$ cat config.mk
export PLATFORM = asap7
export DESIGN_NAME = ahb_ext_port
export DESIGN_NICKNAME = d
export VERILOG_FILES = /design/src/rtl/ahbext_pkg.sv /design/src/rtl/ahbext_timer.sv /design/src/rtl/ahb_ext_port.sv
export SDC_FILE = /design/constraint.sdc
export NUM_CORES = 1
export LEC_CHECK = 0
export BUFFER_PORTS_ARGS = -buffer_cell BUFx2_ASAP7_75t_R
export CAP_MARGIN = 40
export CORE_AREA = 1.2 1.2 15.1 16.7
export CORNER = WC
export CTS_BUF_LIST = BUFx8_ASAP7_75t_R BUFx16f_ASAP7_75t_R
export CTS_CLUSTER_SIZE = 30
export DETAILED_ROUTE_END_ITERATION = 8
export DIE_AREA = 0 0 16.3 17.9
export HOLD_SLACK_MARGIN = 15.0
export PLACE_DENSITY_LB_ADDON = 0.3
export SLEW_MARGIN = 10
export SYNTH_ARGS = -nofsm -noshare
export SYNTH_HDL_FRONTEND = slang
export SYNTH_HIERARCHICAL = 1
export SYNTH_MINIMUM_KEEP_SIZE = 0
export SYNTH_SLANG_ARGS = --single-unit
$ cat constraint.sdc
# times in ps, capacitances in fF
create_clock -name HCLK -period 1450 [get_ports HCLK]
set_clock_uncertainty 10 [all_clocks]
set_input_delay 217.5 -clock HCLK [delete_from_list [all_inputs] [get_ports HCLK]]
set_output_delay 217.5 -clock HCLK [all_outputs]
set_load 3 [all_outputs]
$ cat src/rtl/ahbext_pkg.sv
// ahbext_pkg: shared FSM states, HTRANS encodings and byte-strobe decode for the AHB external port
package ahbext_pkg;
   typedef enum logic [2:0] {IDLE, REQ, WAIT, RESP, ERR1, ERR2} state_e;
   localparam logic [1:0] HTRANS_IDLE   = 2'b00;
   localparam logic [1:0] HTRANS_BUSY   = 2'b01;
   localparam logic [1:0] HTRANS_NONSEQ = 2'b10;
   localparam logic [1:0] HTRANS_SEQ    = 2'b11;
   function automatic logic [7:0] strobe_decode(input logic [2:0] size, input logic [2:0] addr_lo, input int lw);
      logic [2:0] lane_mask, size_mask, ofs;
      logic [7:0] base;
      lane_mask = (lw >= 3) ? 3'b111 : (lw == 2) ? 3'b011 : 3'b001;
      size_mask = ~((3'b001 << size[1:0]) - 3'b001);
      ofs = addr_lo & lane_mask & size_mask;
      base = (size == 3'd0) ? 8'h01 : (size == 3'd1) ? 8'h03 : (size == 3'd2) ? 8'h0F : 8'hFF;
      return base << ofs;
   endfunction
endpackage

$ cat src/rtl/ahbext_timer.sv
// ahbext_timer: clearable up-counter that stops at TIMEOUT and flags terminal count
module ahbext_timer #(
   parameter int TIMEOUT = 1024
) (
   input  logic clk,
   input  logic rst_n,
   input  logic load,
   input  logic en,
   output logic tc
);
   localparam int CNT_W = $clog2(TIMEOUT + 1);
   logic [CNT_W-1:0] cnt;
   always_ff @(posedge clk or negedge rst_n)
      if (!rst_n) cnt <= '0;
      else if (load) cnt <= '0;
      else if (en && !tc) cnt <= cnt + 1'b1;
   assign tc = (cnt == CNT_W'(TIMEOUT));
endmodule

$ cat src/rtl/ahb_ext_port.sv
// ahb_ext_port: AHB-Lite subordinate bridging the external-memory window to a req/gnt/rvalid port
module ahb_ext_port
   import ahbext_pkg::*;
#(
   parameter int AHBW    = 64,
   parameter int PA_BITS = 56,
   parameter int TIMEOUT = 1024
) (
   input  logic               HCLK,
   input  logic               HRESETn,
   input  logic               HSEL,
   input  logic [PA_BITS-1:0] HADDR,
   input  logic               HWRITE,
   input  logic [2:0]         HSIZE,
   input  logic [1:0]         HTRANS,
   input  logic               HREADY,
   input  logic [AHBW-1:0]    HWDATA,
   output logic               HREADYOUT,
   output logic               HRESP,
   output logic [AHBW-1:0]    HRDATA,
   input  logic               ExternalStall,
   output logic               ExtReq,
   output logic               ExtWe,
   output logic [PA_BITS-1:0] ExtAddr,
   output logic [AHBW-1:0]    ExtWData,
   output logic [AHBW/8-1:0]  ExtWStrb,
   input  logic               ExtGnt,
   input  logic               ExtRValid,
   input  logic [AHBW-1:0]    ExtRData,
   output logic               TimeoutEvt
);
   localparam int NB = AHBW / 8;
   localparam int LW = $clog2(NB);
   state_e state, state_nx;
   logic accept, size_err, tc, fire, gnt, rd_take;
   logic [PA_BITS-1:0] addr_q;
   logic we_q;
   logic [NB-1:0] strb_q;
   logic [7:0] strb_full;
   // a stalled RESP keeps the bus waited, so it cannot take a new address phase
   assign accept = (state == IDLE || (state == RESP && !ExternalStall)) && HSEL && HREADY &&
                   (HTRANS == HTRANS_NONSEQ || HTRANS == HTRANS_SEQ);
   assign size_err = HSIZE > 3'(LW);
   assign strb_full = strobe_decode(HSIZE, HADDR[2:0], LW);
   assign ExtReq = (state == REQ) && !ExternalStall && !tc;
   assign gnt = ExtReq && ExtGnt;
   assign fire = (state == REQ || state == WAIT) && tc;
   assign rd_take = !fire && !we_q && ExtRValid && (gnt || state == WAIT);
   assign ExtWe = we_q;
   assign ExtAddr = addr_q;
   assign ExtWStrb = strb_q;
   assign ExtWData = ExtReq ? HWDATA : '0;
   ahbext_timer #(.TIMEOUT(TIMEOUT)) u_timer (
      .clk  (HCLK),
      .rst_n(HRESETn),
      .load (accept && !size_err),
      .en   ((state == REQ && !ExternalStall) || state == WAIT),
      .tc   (tc)
   );
   always_ff @(posedge HCLK or negedge HRESETn)
      if (!HRESETn) state <= IDLE;
      else state <= state_nx;
   always_comb begin
      state_nx  = state;
      HREADYOUT = 1'b1;
      HRESP     = 1'b0;
      case (state)
         IDLE: state_nx = accept ? (size_err ? ERR1 : REQ) : IDLE;
         REQ: begin
            HREADYOUT = 1'b0;
            state_nx  = fire ? ERR1 : !gnt ? REQ : (we_q || ExtRValid) ? RESP : WAIT;
         end
         WAIT: begin
            HREADYOUT = 1'b0;
            state_nx  = fire ? ERR1 : ExtRValid ? RESP : WAIT;
         end
         RESP: begin
            HREADYOUT = !ExternalStall;
            state_nx  = ExternalStall ? RESP : accept ? (size_err ? ERR1 : REQ) : IDLE;
         end
         ERR1: begin
            HREADYOUT = 1'b0;
            HRESP     = 1'b1;
            state_nx  = ERR2;
         end
         ERR2: begin
            HRESP    = 1'b1;
            state_nx = IDLE;
         end
         default: state_nx = IDLE;
      endcase
   end
   always_ff @(posedge HCLK or negedge HRESETn)
      if (!HRESETn) begin
         addr_q     <= '0;
         we_q       <= 1'b0;
         strb_q     <= '0;
         HRDATA     <= '0;
         TimeoutEvt <= 1'b0;
      end else begin
         TimeoutEvt <= fire;
         if (accept) begin
            addr_q <= {HADDR[PA_BITS-1:LW], {LW{1'b0}}};
            we_q   <= HWRITE;
            strb_q <= strb_full[NB-1:0];
         end
         if (rd_take) HRDATA <= ExtRData;
      end
endmodule

==> metrics, run 1 <==
placed cell count 1350; Clock Latency Late Sink 113 ps; global-route wire length before repair 4.52 mm; Final #Nets 1454; Remaining DRCs 0; worst-margin pin slew 257 ps; reg2reg setup slack 739 ps; largest net degree at the start of global routing 83; crit path max fanout 50; GR Util All Layers 0.123; DIE WIDTH 16.3 um; Non-Filler Instances 1382; leading cell types in the layout, fill and taps excluded 397 x BUFx2, 144 x INVx1, 141 x DFFASRHQNx1, 141 x TIEHIx1, 126 x AND2x2; Reg power frac 0.323; Crit Path Class register to primary output; most frequent CP cell BUFx2; CP Data Arrival Time 757 ps; fmax 1020 MHz; Cell Area, Synth 111 um^2; GR Util M3 0.234; Post-DP HPWL 2.32 mm; Post-CTS Hold Fix Bufs 0; Net Switching 0.186 mW; Routed Antenna Nets 0; DR vias 8954; total negative slack 0 ps; Relative slew margins 0.195; final hold slack 73.9 ps; Max Cap Viol 0; dpl ws 576 ps; outcome finished clean; Synth warnings 33; Slew Viols, Final 0; vias in the first global route 8265; Slowest-stage cell, CP BUFx2; filler instances 1163; M4 Resource Use GR 0.0759; ant diodes 0; unique cell type count in the Yosys netlist 35; sw frac 0.377; Die Span Y 17.9 um; Setup crit start u_timer/cnt[0]; TritonCTS clock tree built; Initial Utilization 0.530; Pint 0.307 mW; register bit count reported by yosys 141; Routed WL 3.04 mm; commonest non-fill, non-tap cell in the layout BUFx2; Worst Setup Slack, final 465 ps; Hold Path Class register to register; worst flop-to-flop path startpoint u_timer/cnt[0]; Power Density 3410 nW/um^2; combinational share of power 0.450; Post-Syn Area per Cell 0.134 um^2; Crit. End Element primary output; Ports 394; static leakage 1570 nW; Peak supply drop 1160 uV; CTS Buffer Depth 2; grt ovf 0; share of cells above drive strength 1 0.461; cell row count 56; M2 usage in global routing 0.245; min cycle time layout 985 ps; Clk pwr share 0.227; RD Place Congestion 0.556; crit share post-route 0.679; Setup violations, final 0; DRT Pass-1 Iters 4; drt initial violations 345; clock sinks 141; max incr delay on CP 144 ps; die area 292 um^2; Root Driver BUFx8; Layout area overhead 31.0%; total power draw 0.495 mW; critical path data required time 1223 ps; core area 209 um^2; CTS buffer count 17; Avg WL per Cell 2.20 um; Top Usage Layer GRT M2; cts repair resizes 0; Worst Setup Start Kind register; via/cell ratio 6.48; hold path startpoint HRDATA[44]; Crit path buffers/inverters 3; clock transition at the registers of the reported paths 19 ps; Cells after Synth 825; crit-path cells AND4x2 > AND5x1 > INVx1 > AND3x1 > BUFx2 > AND2x2 > BUFx2; unrepaired setup endpoints after global routing false; H-Tree Level Count 4; sequential fraction of the synthesis area 0.482; Hold Vio Cnt, Final 0; # Post-CTS Setup Buffers 0; Crit path max-delay family simple AND/OR/NAND/NOR gates; I/O Buffers 389
per-layer routing:
layer / part of all wire / wire [um]
M2: 0.30 / 914
M3: 0.46 / 1410
M4: 0.17 / 525
M5: 0.065 / 198
M6: 0 / 0
M7: 0 / 0
synth_stat cells:
cell,instances,area [um^2]
INVx1,144,6.30
AND3x1,74,6.47
BUFx6f,4,0.583
AOI22x1,2,0.292
AND4x1,5,0.510
TIELOx1,1,0.0437
OA21x2,9,0.919
INVx3,1,0.0729
OR3x1,8,0.700
AND2x2,126,11.0
OR4x1,7,0.714
AO21x1,63,5.51
NOR2x1,3,0.262
OR5x1,1,0.117
AO221x1,2,0.292
AND4x2,1,0.117
AOI221x1,1,0.204
AND5x1,2,0.233
BUFx3,59,5.16
AO32x1,63,7.35
XOR2x2,4,0.642
AOI211x1,1,0.175
BUFx2,58,4.23
OAI21x1,7,0.816
NAND2x1,13,1.14
OR2x2,7,0.612
BUFx12f,6,1.57
OR5x2,3,0.394
OAI22x1,1,0.146
OA211x2,2,0.233
DFFASRHQNx1,141,53.5
NOR3x1,1,0.160
OR4x2,1,0.117
AOI21x1,2,0.233
TIEHIx1,2,0.0875
metrics by stage:
stage               cell area, um^2  utilization
floorplan                       117            -
global placement                138        0.660
detailed placement              138        0.660
CTS                             145        0.695
global route                    145        0.695
finish                          145        0.695
power by group through the flow:
stage          Sequential [mW]  Combinational (mW)  Clock [mW]
2_1_floorplan            0.157               0.188           0
4_1_cts                  0.160               0.224       0.113
5_1_grt                  0.162               0.234       0.116
3_3_place_gp             0.161               0.221           0
6_report                 0.160               0.223       0.112
3_5_place_dp             0.162               0.223           0
area by class of cell:
cell class / count / area, um^2 / share of cell area
Sequential cell: 141 / 53.5 / 0.368
Multi-Input combinational cell: 409 / 39.4 / 0.271
Timing Repair Buffer: 399 / 29.2 / 0.201
Inverter: 145 / 6.37 / 0.0439
Tie cell: 144 / 6.30 / 0.0434
Clock buffer: 18 / 5.48 / 0.0378
Tap cell: 112 / 3.27 / 0.0225
Clock inverter: 14 / 1.78 / 0.0122
sequential cells by signal, summed over array words and instances, names as in the netlist:
name	cells
HRDATA	64
ExtAddr	53
u_timer/cnt	11
ExtWStrb	8
state	3
ExtWe	1
TimeoutEvt	1
final timing paths:
check,depth (start not counted),to
max in group asynchronous,2,ExtAddr[26]
worst max register to register,6,HRDATA[15]
worst min-delay path,1,HRDATA[44]
worst min register to register,1,HRDATA[44]
min in group asynchronous,1,HRDATA[17]
worst max-delay path,7,ExtWData[29]
logic make-up (layout without fill, tap and decap cells):
| group | count (synthesis) | in the layout | synth area share |
|---|---|---|---|
| other | 3 | 144 | 0.00118 |
| AOI/OAI and AO/OA | 153 | 153 | 0.146 |
| xor gates and xnor gates | 4 | 4 | 0.00579 |
| and+or+nand+nor | 252 | 252 | 0.204 |
| buffers and inverters | 272 | 576 | 0.162 |
| DFF | 141 | 141 | 0.482 |
(Power assumes the default switching activity.)
==> run 2: changes to the inputs <==
- CORE_AREA: 1.2 1.2 15.1 16.7 -> 1.2 1.2 15.7 17.3
- DIE_AREA: 0 0 16.3 17.9 -> 0 0 16.9 18.5
- clock period: 1450 -> 933 ps (I/O delays scaled with it)
==> run 2 against run 1 <==
Net effect: via count fell by 0.97%; critical path depth did not move; first-iteration DRC count fell by 23%; design area barely moved; non-clock buffer count did not move; die area rose by 7.2%; routed wire length fell by 2.6%; count of clock-buffer cells in the layout fell by 1; power rose by 54%; sequential power rose by 56%; sequential share of layout area barely moved; worst setup slack got worse by 350 ps.
==> metrics, run 2 (synthesized netlist as in run 1, its figures left out) <==
outcome finished clean (unchanged); Setup crit start u_timer/cnt[0] (unchanged); Root Driver BUFx8 (unchanged); H-Tree Level Count 4 (unchanged); end of the critical path ExtWData[27] (was ExtWData[29]); min cycle time layout 822 ps; Max Cap Viol 0 (unchanged); Post-CTS Hold Fix Bufs 0 (unchanged); clock sinks 141 (unchanged); Hold Path Class input port to async pin (was register to register); vias in the first global route 8142 (was 8265); ant diodes 0 (unchanged); Final #Nets 1454 (unchanged); grt ovf 0 (unchanged); critical path data required time 783 ps (was 1223 ps); Crit. End Element primary output (unchanged); Worst R2R End HRDATA[47] (was HRDATA[15]); Worst Setup Slack, final 111 ps (was 465 ps); fmax 1220 MHz; Top reg by flops HRDATA (unchanged); multi-input logic area 39.4 um^2 (unchanged); Relative slew margins 0.184 (was 0.195); Net Switching 0.289 mW (was 0.186 mW); CTS buffer count 17 (unchanged); Avg WL per Cell 2.14 um (was 2.20 um); global-route wire length before repair 4.44 mm (was 4.52 mm); CTS Buffer Depth 2 (unchanged); crit share post-route 0.881; filler instances 1253 (was 1163); share of cells above drive strength 1 0.461 (about the same); cell row count 59 (was 56); DIE WIDTH 16.9 um (was 16.3 um); # Post-CTS Setup Buffers 0 (unchanged); Routed WL 2.97 mm (was 3.04 mm); largest net degree at the start of global routing 69 (was 83); drt initial violations 265 (was 345); unrepaired setup endpoints after global routing false (unchanged); clock transition at the registers of the reported paths 20 ps (was 19 ps); leading cell types in the layout, fill and taps excluded 393 x BUFx2, 145 x INVx1, 141 x DFFASRHQNx1, 141 x TIEHIx1, 126 x AND2x2 (was 397 x BUFx2, 144 x INVx1, 141 x DFFASRHQNx1, 141 x TIEHIx1, 126 x AND2x2); total negative slack 0 ps (unchanged); Worst Setup Start Kind register (unchanged); reg2reg setup slack 229 ps (was 739 ps); DRT Pass-1 Iters 4 (unchanged); Slew Viols, Final 0 (unchanged); combinational share of power 0.450 (about the same); dpl ws 238 ps (was 576 ps); Die Span Y 18.5 um (was 17.9 um); CP Data Arrival Time 672 ps (was 757 ps); static leakage 1570 nW (about the same); Clock Latency Late Sink 111 ps (was 113 ps); Post-DP HPWL 2.27 mm (was 2.32 mm); Initial Utilization 0.483 (was 0.530); Pint 0.475 mW (was 0.307 mW); Ports 394 (unchanged); Power Density 5260 nW/um^2 (was 3410 nW/um^2); worst-margin pin slew 261 ps (was 257 ps); Crit Path Class register to primary output (unchanged); Peak supply drop 1990 uV (was 1160 uV); GR Util All Layers 0.111 (was 0.123); worst flop-to-flop path startpoint u_timer/cnt[0] (unchanged); cts repair resizes 0 (unchanged); I/O Buffers 389 (unchanged); core area 230 um^2 (was 209 um^2); cells on worst reg2reg path 6 (unchanged); Hold Vio Cnt, Final 0 (unchanged); via/cell ratio 6.39 (was 6.48); TritonCTS clock tree built (unchanged); Clk pwr share 0.224 (was 0.227); RD Place Congestion 0.559 (was 0.556); Setup violations, final 0 (unchanged); die area 313 um^2 (was 292 um^2); commonest non-fill, non-tap cell in the layout BUFx2 (unchanged); FF+latch area 53.5 um^2 (unchanged); max reg flops 64 (unchanged); sw frac 0.377 (about the same); DR vias 8867 (was 8954); crit path max fanout 65 (was 50); Remaining DRCs 0 (unchanged); Reg power frac 0.326 (was 0.323); Layout area overhead 31.1% (was 31.0%); Routed Antenna Nets 0 (unchanged)
[run 2: cell count changes in the layout (fill, tap and decap cells not counted), sizes merged]
| cell | previous run | this run |
|---|---|---|
| BUF | 417 | 416 |
| INV | 157 | 158 |
[run 2: area by class of cell]
cell class                      count  area share
Clock buffer                       17      0.0365
Clock inverter                     15      0.0126
Inverter                          145      0.0438
Multi-Input combinational cell    409       0.271
Sequential cell                   141       0.368
Tap cell                          118      0.0237
Tie cell                          144      0.0433
Timing Repair Buffer              399       0.201
[run 2: worst min path at each step]
stage | from | to | slack [ps]
after floorplan | ExtWStrb[6] | ExtWStrb[6] | 69
after global placement | HRDATA[1] | HRDATA[1] | 74
after detailed placement | HRDATA[1] | HRDATA[1] | 74
after CTS | HRESETn | HRDATA[18] | 36
after global routing | HRESETn | HRDATA[39] | 26
final | HRESETn | HRDATA[39] | 19
[run 2: critical path, cell delays in order (launching register included)]
cell and delay (ps):
DFFASRHQNx1 132, AND4x2 73, AND5x1 75, INVx1 39
AND3x1 32, BUFx3 75, AND2x2 67, BUFx2 38
[run 2: power groups by stage]
stage                     Clock [mW]  Sequential (mW)  Combinational, mW
after floorplan                    0            0.244              0.292
final                          0.171            0.249              0.344
after CTS                      0.173            0.250              0.346
after global placement             0            0.251              0.343
after detailed placement           0            0.252              0.345
after global routing           0.179            0.253              0.361
[run 2: through the flow]
step / cells / utilization / hold slack, ps / power, mW / area [um^2]
2_1_floorplan: 966 / - / 69.5 / 0.536 / 117
3_3_place_gp: 1356 / 0.602 / 74.0 / 0.594 / 138
3_5_place_dp: 1356 / 0.602 / 74.5 / 0.597 / 138
4_1_cts: 1388 / 0.633 / 35.8 / 0.769 / 145
5_1_grt: 1388 / 0.633 / 25.7 / 0.793 / 145
6_report: 1388 / 0.633 / 18.8 / 0.765 / 145
[run 2: per-layer routing]
| layer | up-vias | global-route usage | wire length, um |
|---|---|---|---|
| M7 | - | 0 | 0 |
| M6 | 0 | 0 | 0 |
| M5 | 2 | 0.0408 | 168 |
| M4 | 158 | 0.0862 | 576 |
| M3 | 747 | 0.202 | 1290 |
| M2 | 4609 | 0.225 | 931 |
| M1 | 3351 | - | - |
==> run 3: changes to the inputs <==
- CTS_CLUSTER_DIAMETER: unset -> 8
- REMOVE_ABC_BUFFERS: unset -> 1
==> run 3 against run 2 <==
Net effect: flip-flop and latch count unchanged; critical path depth unchanged; utilization rose by 0.32 points; first-iteration DRC count rose by 14%; non-clock buffer count fell by 1; cell count about the same; sequential share of layout area fell by 0.19 points; routed wire length fell by 3.6%; register-to-register slack gained 27 ps; combinational power about the same; design area is 0.51% higher; sequential power about the same.
==> metrics, run 3 (synthesized netlist as in run 1, its figures left out) <==
# Post-CTS Setup Buffers 0 (unchanged); cts repair resizes 0 (unchanged); max incr delay on CP 132 ps (about the same); Final #Nets 1453 (was 1454); max reg flops 64 (unchanged); Hold Path Class input port to async pin (unchanged); fmax 1210 MHz (was 1220 MHz); GR Util All Layers 0.107 (was 0.111); Slowest-stage cell, CP DFFASRHQNx1 (unchanged); Crit. End Element primary output (unchanged); share of cells above drive strength 1 0.460 (was 0.461); vias in the first global route 8282 (was 8142); Non-Filler Instances 1387 (was 1388); Crit Path Class register to primary output (unchanged); DRT Pass-1 Iters 6 (was 4); Layout area overhead 31.7% (was 31.1%); crit-path cells AND4x2 > AND5x1 > INVx1 > AND3x1 > BUFx3 > AND2x2 > BUFx2 (unchanged); CTS Buffer Depth 2 (unchanged); I/O Buffers 389 (unchanged); clock transition at the registers of the reported paths 20 ps (about the same); Die Span Y 18.5 um (unchanged); Top reg by flops HRDATA (unchanged); Peak supply drop 2510 uV (was 1990 uV); total power draw 0.767 mW (was 0.765 mW); largest net degree at the start of global routing 92 (was 69); Setup crit start u_timer/cnt[0] (unchanged); placed cell count 1355 (was 1356); grt ovf 0 (unchanged); Relative slew margins 0.207 (was 0.184); CTS buffer count 17 (unchanged); Ports 394 (unchanged); Worst Setup Start Kind register (unchanged); Post-DP HPWL 2.16 mm (was 2.27 mm); min cycle time layout 827 ps (was 822 ps); critical path data required time 783 ps (about the same); core area 230 um^2 (unchanged); DR vias 8913 (was 8867); Routed WL 2.86 mm (was 2.97 mm); commonest non-fill, non-tap cell in the layout BUFx2 (unchanged); Initial Utilization 0.483 (unchanged); unrepaired setup endpoints after global routing false (unchanged); die area 313 um^2 (unchanged); Setup violations, final 0 (unchanged); RD Place Congestion 0.563 (was 0.559); Root Driver BUFx8 (unchanged); Remaining DRCs 0 (unchanged); Slew Viols, Final 0 (unchanged); crit share post-route 0.887 (was 0.881); Avg WL per Cell 2.06 um (was 2.14 um); final hold slack 37.0 ps (was 18.8 ps); Routed Antenna Nets 0 (unchanged); outcome finished clean (unchanged); worst flop-to-flop path startpoint u_timer/cnt[0] (unchanged); via/cell ratio 6.43 (was 6.39); drt initial violations 303 (was 265); dpl ws 236 ps (was 238 ps); static leakage 1570 nW (about the same); Post-CTS Hold Fix Bufs 0 (unchanged); clock sinks 141 (unchanged); Worst Setup Slack, final 106 ps (was 111 ps); total negative slack 0 ps (unchanged); Hold Vio Cnt, Final 0 (unchanged); leading cell types in the layout, fill and taps excluded 389 x BUFx2, 145 x INVx1, 141 x DFFASRHQNx1, 141 x TIEHIx1, 126 x AND2x2 (was 393 x BUFx2, 145 x INVx1, 141 x DFFASRHQNx1, 141 x TIEHIx1, 126 x AND2x2); TritonCTS clock tree built (unchanged); CP Data Arrival Time 677 ps (was 672 ps); DIE WIDTH 16.9 um (unchanged); worst-margin pin slew 254 ps (was 261 ps); Max Cap Viol 0 (unchanged); cell row count 59 (unchanged); H-Tree Level Count 4 (unchanged); global-route wire length before repair 4.33 mm (was 4.44 mm); Power Density 5250 nW/um^2 (was 5260 nW/um^2); Clock Latency Late Sink 113 ps (was 111 ps); crit path max fanout 65 (unchanged); ant diodes 0 (unchanged)
[run 3: worst paths after layout]
path,cells after the start,slack (ps),to
min in group HCLK,3,70,ExtAddr[37]
min,1,37,ExtAddr[54]
max in group asynchronous,2,631,HRDATA[61]
min reg2reg,1,75,ExtWStrb[6]
max reg2reg,6,256,HRDATA[12]
max,7,106,ExtWData[16]
[run 3: cell type report]
class,count,area (um^2)
fill,1258,83.6
sequential,141,53.5
multi-input combinational,409,39.4
timing repair buffer,398,29.2
inverter,145,6.37
tie,144,6.30
clock buffer,17,5.31
tap,118,3.44
clock inverter,15,2.61
[run 3: power breakdown]
group | leakage, nW | total [mW] | switching (mW) | internal (mW)
logic | 1110 | 0.342 | 0.193 | 0.148
clock network | 143 | 0.176 | 0.0716 | 0.104
registers | 320 | 0.250 | 0.0259 | 0.224
[run 3: through the flow]
step / instance area [um^2] / utilization
2_1_floorplan: 106 / -
3_3_place_gp: 138 / 0.602
3_5_place_dp: 138 / 0.602
4_1_cts: 146 / 0.636
5_1_grt: 146 / 0.636
6_report: 146 / 0.636
[run 3: critical path: cells and delay by family, from the launching register on]
kind                   cells  cell delay [ps]
buffers and inverters      3              147
flip-flops                 1              132
AND/OR/NAND/NOR            4              247
[run 3: per-layer routing]
layer	vias up	GRT usage	routed length (um)	part of all wire
M1	3349	-	-	-
M4	194	0.0724	496	0.17
M2	4579	0.230	960	0.34
M7	-	0	0	0
M5	2	0.0419	178	0.062
M3	789	0.191	1220	0.43
M6	0	0	0	0
